--- src/rtl/hex_word_rotator.sv ---
// Rotating word of 2-bit glyph codes shown on NUM_DIGITS active-low 7-segment displays.
// Rotates on a divided auto tick or on step rising edges; load overrides both.
module hex_word_rotator #(
   parameter int unsigned NUM_DIGITS = 4,
   parameter int unsigned TICK_DIV   = 50000000,
   parameter int unsigned POS_W      = 2
) (
   input  logic                      Clock,
   input  logic                      Resetn,
   input  logic                      load,
   input  logic [2*NUM_DIGITS-1:0]   word_in,
   input  logic                      run,
   input  logic                      dir,
   input  logic                      step,
   output logic [8*NUM_DIGITS-1:0]   HEX,
   output logic [POS_W-1:0]          pos,
   output logic                      tick
);

   localparam int unsigned WORD_W = 2 * NUM_DIGITS;
   localparam int unsigned CNT_W  = (TICK_DIV > 1) ? $clog2(TICK_DIV) : 1;

   // Display k powers up with code (NUM_DIGITS-1-k) mod 4, i.e. "dE0 " for four digits.
   function automatic logic [WORD_W-1:0] reset_word();
      logic [WORD_W-1:0] w;
      w = '0;
      for (int k = 0; k < int'(NUM_DIGITS); k++) begin
         w[2*k +: 2] = 2'((NUM_DIGITS - 1 - k) % 4);
      end
      return w;
   endfunction

   localparam logic [WORD_W-1:0] RESET_WORD = reset_word();
   localparam logic [CNT_W-1:0]  CNT_LAST   = CNT_W'(TICK_DIV - 1);
   localparam logic [POS_W-1:0]  POS_LAST   = POS_W'(NUM_DIGITS - 1);

   logic [WORD_W-1:0] word_q, word_d;
   logic [POS_W-1:0]  pos_q, pos_d;
   logic [CNT_W-1:0]  cnt_q, cnt_d;
   logic              tick_q;
   logic              step_q;
   logic              auto_ev;
   logic              step_ev;
   logic              rot_ev;

   assign auto_ev = run && (cnt_q == CNT_LAST);
   assign step_ev = step && !step_q;
   // A coincident auto and step event still rotates only once.
   assign rot_ev  = auto_ev || step_ev;

   always_comb begin
      cnt_d = cnt_q + CNT_W'(1);
      if (!run || load || auto_ev) begin
         cnt_d = '0;
      end
   end

   always_comb begin
      word_d = word_q;
      pos_d  = pos_q;
      if (load) begin
         word_d = word_in;
         pos_d  = '0;
      end else if (rot_ev) begin
         if (!dir) begin
            word_d = {word_q[WORD_W-3:0], word_q[WORD_W-1 -: 2]};
            pos_d  = (pos_q == POS_LAST) ? '0 : pos_q + POS_W'(1);
         end else begin
            word_d = {word_q[1:0], word_q[WORD_W-1:2]};
            pos_d  = (pos_q == '0) ? POS_LAST : pos_q - POS_W'(1);
         end
      end
   end

   always_ff @(posedge Clock or negedge Resetn) begin
      if (!Resetn) begin
         word_q <= RESET_WORD;
         pos_q  <= '0;
         cnt_q  <= '0;
         tick_q <= 1'b0;
         step_q <= 1'b0;
      end else begin
         word_q <= word_d;
         pos_q  <= pos_d;
         cnt_q  <= cnt_d;
         tick_q <= auto_ev;
         step_q <= step;
      end
   end

   // Segment order a..g,dp at bits 0..7, active low; dp always off.
   always_comb begin
      HEX = '1;
      for (int k = 0; k < int'(NUM_DIGITS); k++) begin
         case (word_q[2*k +: 2])
            2'b00:   HEX[8*k +: 8] = 8'hA1;
            2'b01:   HEX[8*k +: 8] = 8'h86;
            2'b10:   HEX[8*k +: 8] = 8'hC0;
            default: HEX[8*k +: 8] = 8'hFF;
         endcase
      end
   end

   assign pos  = pos_q;
   assign tick = tick_q;

endmodule

--- config.mk ---
export PLATFORM = ihp-sg13g2
export DESIGN_NAME = hex_word_rotator
export DESIGN_NICKNAME = d
export VERILOG_FILES = /design/src/rtl/hex_word_rotator.sv
export SDC_FILE = /design/constraint.sdc
export NUM_CORES = 1
export LEC_CHECK = 0
export ABC_AREA = 1
export BUFFER_PORTS_ARGS = -buffer_cell sg13g2_buf_4
export CAP_MARGIN = 10
export CORE_AREA = 25 25 146 149
export CTS_CLUSTER_DIAMETER = 50
export DETAILED_ROUTE_END_ITERATION = 10
export DIE_AREA = 0 0 171 174
export PLACE_DENSITY = 0.43
export SLEW_MARGIN = 30
export SYNTH_ARGS = -nofsm -noshare
export SYNTH_HDL_FRONTEND = slang
export SYNTH_SLANG_ARGS = --single-unit
--- constraint.sdc ---
create_clock -name Clock -period 2.7 [get_ports Clock]
set_input_delay 0.135 -clock Clock [delete_from_list [all_inputs] [get_ports Clock]]
set_output_delay 0.135 -clock Clock [all_outputs]
set_load 0.01 [all_outputs]
==> results of run 1 <==
per-stage QoR:
step,worst slack [ns],util (%),hold WS [ns],power [mW],cell area [um^2]
floorplan,1.22,-,0.167,0.894,3600
global placement,0.942,28.5,0.232,1.02,4150
detailed placement,0.921,28.5,0.233,1.02,4150
CTS,0.905,29.6,0.105,1.27,4310
global route,0.667,29.6,0.0933,1.32,4310
finish,0.924,29.6,0.112,1.26,4310
critical path, delay by kind of cell (launching register included):
kind	cells	cell delay, ns
and+or+nand+nor	10	1.43
DFF	1	0.21
where the power goes:
part / internal, mW / total (mW) / switching, mW
Clock: 0.124 / 0.254 / 0.130
Combinational: 0.106 / 0.201 / 0.0948
Sequential: 0.785 / 0.803 / 0.0179
path summary, 6_finish.rpt:
kind	to	slack [ns]	cells past startpoint
max in group asynchronous	word_q[3]	2.07	3
hold / removal	cnt_q[19]	0.11	1
setup / recovery	cnt_q[18]	0.92	10
hold reg to reg	cnt_q[0]	0.29	1
setup reg to reg	cnt_q[18]	0.92	10
min in group Clock	word_q[4]	0.17	4
kinds of logic (layout without fill, tap and decap cells):
group	after synthesis	after routing
AND/OR/NAND/NOR	119	119
buffers and inverters	53	98
flip-flops	38	38
AO/OA/AOI/OAI	30	30
XOR/XNOR	6	6
other	1	4
layout make-up:
cell class	instances	area share, %
clock buffers	9	3.03
clock inverters	2	0.252
inverters	30	3.83
multi-input cells	155	31.8
flip-flops and latches	38	43.2
tie cells	4	0.673
repair buffers	57	17.2
sequential cells by signal, indices dropped and copies added, names as in the netlist:
name and flops:
tick 1, cnt_q 26, step_q 1, word_q 8, pos 2
placed cells by master (no fill, tap or decap), types with 5 or more instances in the layout:
cell type / n
buf_4: 53
nor2_1: 49
dfrbpq_1: 38
inv_1: 31
nand2_1: 22
o21ai_1: 21
nor3_1: 19
buf_1: 12
a21oi_1: 8
nand3_1: 7
nand4_1: 5
repair_timing:
action                     in CTS  in global routing
hold endpoints to repair        1                  0
setup endpoints to repair       0                  0
hold buffers                    1                  0
resized for setup               0                  0
layer usage:
layer   vias to the layer above  wire [um]  track usage [%]
Metal5                        -          0                0
Metal4                        0         26                0
Metal3                        6       3650             6.47
Metal2                      717       3620             7.86
Metal1                      897          -                -
==> results.md, run 1 <==
- Final period utilization: 65.8%
- Hold Path Class: in -> async
- Io pins: 49
- Total CTS buffers: 9
- N_taps: 0
- Syn-to-layout area delta: 20.7%
- Synth top area cells: dfrbpq_1 (52%), nor2_1 (9.9%), o21ai_1 (5.3%)
- Compound-cell area share of the yosys netlist: 7.72%
- Worst setup SP type: flip-flop
- WS Path Type: reg -> reg
- Initial antenna violation count: 0
- Area of the multi-input gates: 1370 um^2
- F_max: 563 MHz
- Min cycle time layout: 1.78 ns
- First-pass GRT wire length: 11,700 um
- Vias: 1,620
- Die X: 171 um
- Avg Inst Size Synth: 14.5 um^2
- Final ANT Viol Nets: 0
- Simple-gate share of the synthesized area: 28.3%
- Pleak: 655 nW
- Vias in the first global route: 1,821
- Slew @ Worst Pin: 0.321 ns
- Crit path DAT: 1.86 ns
- Full die area: 29,800 um^2
- Core region area: 14,600 um^2
- Post-Syn Area: 3570 um^2
- Worst EP required: 2.79 ns
- Clock root cell: buf_4
- Critical path startpoint: cnt_q[0]
- CTS sink count: 38
- Post-DP HPWL: 5910 um
- Largest family of logic cells by synthesized area: simple AND/OR/NAND/NOR gates
- Fillcell total: 1,012
- Max incr delay on CP: 0.26 ns
- Pwr dens: 292 nW/um^2
- Most Frequent Cell on Critical Path: nor2_1
- Setup TNS Final: 0 ns
- Peak VDD IR: 0.00163 V
- Setup-failing EPs final: 0
- Number of synthesized register bits: 38
- Initial DRC count: 58
- CTS tree: built
- Total GRT Usage: 3.56%
- R2R Path Start: cnt_q[0]
- Synth Warn #: 1
- Layout Nets: 309
- Max-fanout violation count: 0
- Share of cells above drive strength 1: 21.4%
- Xor/xnor cell area share of the yosys netlist: 2.44%
- Die H: 174 um
- Row cnt: 32
- Post-synthesis mux area share: 0%
- Routability cong.: 0.538
- Routed WL per cell: 24.7 um
- Antenna Cells: 0
- Number of library cell types mapped by synthesis: 25
- Largest area contributor in the netlist: dfrbpq_1
- Worst Skew: 0.00535 ns
- Final non-filler cell total: 295
- Crit. End Element: flip-flop
- H-tree depth: 3
- Slowest stage cell on the critical path: nand4_1
- Crit path cell chain: nand2_2, nor3_2, nand4_1, nor3_2, nand4_1, nor2_1, nand2_1, nor2_1, nor2_1, nor3_1
- Synth top area share: 52.1%
- Worst-path fanout max: 4
- Main synth FF type: dfrbpq_1
- Seq/Total Area, Yosys: 52.1%
- Initial DRT Pass Iterations: 4
- Top cells by count, synth: nor2_1 (49), dfrbpq_1 (38), inv_1 (29)
- Outcome: completed
- Global route overflow: 0
- Clock latency on the worst-skew pair: 0.23 ns
- Count leader, synth: nor2_1
- Final hold violations: 0
- Synth Instances: 247
- Setup bufs post-CTS: 0
- I/O Buffers: 44
- Slew Viols, Final: 0
- Initial core utilization: 24.5%
- WL final: 7300 um
- Worst rel slew slack: 87.2%
- FF+latch area: 1860 um^2
- Pin count of the biggest net entering global routing: 9
- Average vias per placed instance: 5.49
- Remaining DRCs: 0
- Clk slew on worst S/H paths: 0.04 ns
- Placed Instances: 283
- Clock tree buffer depth: 2
- Max cap viols: 0
- RSZ-0062 raised after global routing: false
Note: power is estimated with default switching activity, not from simulation.
==> run 2, diff against run 1 <==
- PLACE_DENSITY: 0.43 -> 0.45
- clock period: 2.7 -> 1.6 ns (I/O delays scaled with it)
==> results.md, run 2 (synthesis results as in run 1) <==
- Min cycle time layout: 1.46 ns
- Clock latency on the worst-skew pair: 0.23 ns
- F_max: 683 MHz
- Area of the multi-input gates: 1420 um^2
- Total GRT Usage: 3.53%
- Peak VDD IR: 0.00504 V
- Syn-to-layout area delta: 26.8%
- Worst slack, placed: 0.0966 ns
- Slew Viols, Final: 0
- Core region area: 14,600 um^2
- Worst rel slew slack: 89.6%
- Routed WL per cell: 23.5 um
- Setup slack, reg-to-reg: 0.14 ns
- Share of cells above drive strength 1: 24.9%
- Pleak: 649 nW
- Fin worst setup slack: 0.135 ns
- Initial core utilization: 24.5%
- Global route overflow: 0
- Setup-failing EPs final: 0
- Remaining DRCs: 0
- Crit. End Element: flip-flop
- Vias: 1,713
- Io pins: 49
- WS Path Type: reg -> reg
- Max cap viols: 0
- Crit path DAT: 1.58 ns
- Row cnt: 32
- Clock tree buffer depth: 2
- Clk slew on worst S/H paths: 0.04 ns
- Placed Instances: 293
- Final non-filler cell total: 317
- Outcome: completed
- Pin count of the biggest net entering global routing: 9
- RSZ-0062 raised after global routing: true
- Max reg flops: 26
- Antenna Cells: 0
- Initial DRC count: 78
- Final period utilization: 91.5%
- Slew @ Worst Pin: 0.260 ns
- Most frequent cells in the layout: buf_4 (54), nor2_1 (45), dfrbpq_1 (36), inv_1 (31), buf_1 (31)
- Pwr dens: 470 nW/um^2
- Final hold violations: 0
- Worst reg-to-reg path cell count: 10
- Hold Path Class: in -> async
- CTS tree: built
- Post-DP HPWL: 5940 um
- CTS sink count: 38
- Max-fanout violation count: 0
- WL final: 7440 um
- FF+latch area: 1870 um^2
- Worst-path fanout max: 5
- Setup TNS Final: 0 ns
- Vias in the first global route: 1,764
- H-tree depth: 3
- Clock root cell: buf_4
- Worst Skew: 0.00375 ns
- Largest reg by FF count: cnt_q
- Layout Nets: 331
- Routability cong.: 0.543
- Die X: 171 um
- Average vias per placed instance: 5.40
- Hold_ws: 0.0368 ns
- Die H: 174 um
- Worst setup SP type: flip-flop
- Total CTS buffers: 9
- Post-layout util: 31.1%
- Initial DRT Pass Iterations: 4
- Fillcell total: 977
- Commonest non-fill, non-tap cell in the layout: buf_4
- Worst EP required: 1.71 ns
- Initial antenna violation count: 0
- N_taps: 0
- Final ANT Viol Nets: 0
- I/O Buffers: 44
- First-pass GRT wire length: 11,600 um
- Full die area: 29,800 um^2
run 2: cell count changes in the layout (fill, tap and decap cells not counted), moves of 2 or more:
cell / previous run / this run
buf_1: 12 / 31
nand2_1: 22 / 18
nand2_2: 2 / 6
nor2_1: 49 / 45
nor2_2: 1 / 5
buf_2: 0 / 2
dfrbpq_1: 38 / 36
dfrbpq_2: 0 / 2
nor2b_1: 3 / 1
nor2b_2: 1 / 3
run 2: power by group:
part / internal (mW) / switching, mW
clock network: 0.210 / 0.217
registers: 1.33 / 0.0305
logic: 0.184 / 0.163
run 2: stage by stage:
stage,area (um^2),power (mW)
after floorplan,3600,1.51
after global placement,4230,1.72
after detailed placement,4230,1.72
after CTS,4390,2.15
after global routing,4530,2.23
final,4530,2.13
run 2: metal layers:
metal / up-vias / GRT usage, % / wire [um]
Metal5: - / 0 / 0
Metal4: 0 / 0 / 14
Metal3: 6 / 6.14 / 3580
Metal2: 763 / 8.13 / 3840
Metal1: 944 / - / -
run 2: critical path, cell delays in order, from the launching register on:
cell	delay, ns
dfrbpq_2	0.20
nand2_2	0.07
nor3_2	0.09
nand4_1	0.16
nor3_2	0.11
nand4_1	0.14
buf_1	0.11
nor3_2	0.15
nand2_2	0.13
o21ai_1	0.15
nor2_2	0.05
run 2: path summary, 6_finish.rpt:
kind,startpoint,endpoint
min in group Clock,run,cnt_q[7]
min reg2reg,cnt_q[23],cnt_q[23]
max in group asynchronous,Resetn,cnt_q[18]
max,cnt_q[0],cnt_q[21]
max reg2reg,cnt_q[0],cnt_q[21]
min,Resetn,cnt_q[21]
run 2: repair_timing:
action,4_1_cts,5_1_grt
resized for setup,0,18
setup buffers,0,12
endpoints found under the setup margin,0,15
hold buffers,1,0
hold endpoints to repair,1,0
run 2: cell type report:
type / instances / share of cell area [%]
Tie cell: 4 / 0.641
Clock buffer: 9 / 2.88
Timing Repair Buffer: 79 / 20.1
Inverter: 30 / 3.72
Sequential cell: 38 / 41.2
Multi-Input combinational cell: 155 / 31.2
Clock inverter: 2 / 0.240
==> run 3, diff against run 2 <==
- HOLD_SLACK_MARGIN: not set -> 0.12
- SETUP_SLACK_MARGIN: not set -> 0.4
==> results.md, run 3 (synthesis results as in run 1) <==
- Crit path DAT: 1.59 ns
- Syn-to-layout area delta: 43.6%
- Largest reg by FF count: cnt_q
- Post-DP HPWL: 5860 um
- Initial core utilization: 24.5%
- CTS tree: built
- Placed Instances: 293
- Commonest non-fill, non-tap cell in the layout: buf_4
- Die X: 171 um
- Vias in the first global route: 1,997
- Vias: 1,864
- Min cycle time layout: 1.48 ns
- Final ANT Viol Nets: 0
- Global route overflow: 0
- Hold Path Class: in -> reg
- Clock root cell: buf_4
- Clock latency on the worst-skew pair: 0.23 ns
- N_taps: 0
- WL final: 8160 um
- Total CTS buffers: 9
- R2R Path Start: cnt_q[0]
- Min-Delay Endpoint: word_q[3]
- Layout Nets: 366
- Initial DRT Pass Iterations: 4
- Initial DRC count: 60
- Clock tree buffer depth: 2
- Hold path cells: 4
- WS Path Type: reg -> reg
- Reg-to-reg endpoint: cnt_q[21]
- Worst setup SP type: flip-flop
- Worst Skew: 0.00406 ns
- Slew Viols, Final: 0
- Share of cells above drive strength 1: 37.2%
- Worst rel slew slack: 89.1%
- Pwr dens: 423 nW/um^2
- Fillcell total: 968
- Slew @ Worst Pin: 0.272 ns
- First-pass GRT wire length: 12,300 um
- Routed WL per cell: 23.2 um
- Pin count of the biggest net entering global routing: 9
- F_max: 677 MHz
- Max reg flops: 26
- Hold Path Origin: word_in[3]
- Final hold violations: 0
- Worst reg-to-reg path cell count: 10
- Setup slack, reg-to-reg: 0.12 ns
- H-tree depth: 3
- Max-fanout violation count: 0
- Setup-failing EPs final: 0
- Core region area: 14,600 um^2
- Total GRT Usage: 3.72%
- RSZ-0062 raised after global routing: true
- Outcome: completed
- Routability cong.: 0.538
- Peak VDD IR: 0.00720 V
- Most frequent cells in the layout: buf_4 (53), buf_1 (44), nor2_1 (36), dfrbpq_1 (36), inv_1 (27)
- Initial antenna violation count: 0
- Final non-filler cell total: 352
- Max cap viols: 0
- Average vias per placed instance: 5.30
- Full die area: 29,800 um^2
- CTS sink count: 38
- Pleak: 616 nW
- Die H: 174 um
- Final period utilization: 92.3%
- Worst-path fanout max: 5
- Io pins: 49
- Remaining DRCs: 0
- Worst EP required: 1.72 ns
- Antenna Cells: 0
- I/O Buffers: 44
- Row cnt: 32
- Hold_ws: 0.134 ns
- Clk slew on worst S/H paths: 0.04 ns
- Crit. End Element: flip-flop
## run 3: cell count changes in the layout (fill, tap and decap cells not counted), sizes merged
cell,change
buf,+27
dlygate4sd3,+8
## run 3: how the worst max path moves through the flow
stage | startpoint | to | slack [ns] | cells after the start
floorplan | cnt_q[0] | cnt_q[22] | 0.13 | 11
finish | cnt_q[0] | cnt_q[21] | 0.12 | 10
CTS | cnt_q[0] | cnt_q[22] | 0.17 | 11
detailed placement | cnt_q[0] | word_q[6] | 0.1 | 10
global placement | cnt_q[0] | word_q[6] | 0.14 | 10
global route | cnt_q[2] | cnt_q[21] | -0.03 | 10
## run 3: metrics by stage
| stage | utilization (%) | setup slack, ns | instance area [um^2] | total power, mW | setup TNS [ns] |
|---|---|---|---|---|---|
| floorplan | - | 0.131 | 3600 | 1.51 | 0 |
| global placement | 29.1 | 0.144 | 4250 | 1.72 | 0 |
| detailed placement | 29.1 | 0.0991 | 4250 | 1.72 | 0 |
| CTS | 32.7 | 0.166 | 4770 | 2.18 | 0 |
| global route | 35.2 | -0.0316 | 5130 | 2.27 | -0.0663 |
| finish | 35.2 | 0.123 | 5130 | 2.17 | 0 |
## run 3: power by group
| part | total (mW) | switching (mW) | internal, mW |
|---|---|---|---|
| logic | 0.374 | 0.169 | 0.205 |
| clock network | 0.442 | 0.232 | 0.210 |
| registers | 1.36 | 0.0306 | 1.32 |
| total | 2.17 | 0.431 | 1.74 |
## run 3: area by class of cell
| class | count | area, um^2 | area share, % |
|---|---|---|---|
| sequential | 38 | 1870 | 36.4 |
| multi-input combinational | 155 | 1600 | 31.2 |
| timing repair buffer | 114 | 1320 | 25.7 |
| inverter | 30 | 176 | 3.43 |
| clock buffer | 9 | 131 | 2.55 |
| tie | 4 | 29.0 | 0.566 |
| clock inverter | 2 | 10.9 | 0.212 |
## run 3: repair_timing
item / in CTS / in global routing
endpoints found under the hold margin: 13 / 3
setup endpoints to repair: 35 / 36
pin swaps: 4 / 12
gates resized for setup: 12 / 58
hold buffers: 8 / 1
setup buffers: 28 / 11
## run 3: worst max-delay path, cell delays in order, from the launching register on
cell	delay, ns
dfrbpq_2	0.19
nand2_2	0.06
nor3_2	0.09
nand4_1	0.17
nor3_2	0.14
nand4_1	0.18
nor3_2	0.19
nand2_2	0.13
buf_1	0.09
o21ai_1	0.08
nor2_1	0.05
## run 3: routing by layer
metal	wire [um]	part of all wire [%]	GRT usage, %	vias to the layer above
Metal5	0	0	0	-
Metal1	-	-	-	1020
Metal2	4260	52	8.34	837
Metal3	3870	47	6.68	7
Metal4	23	0.28	0	0
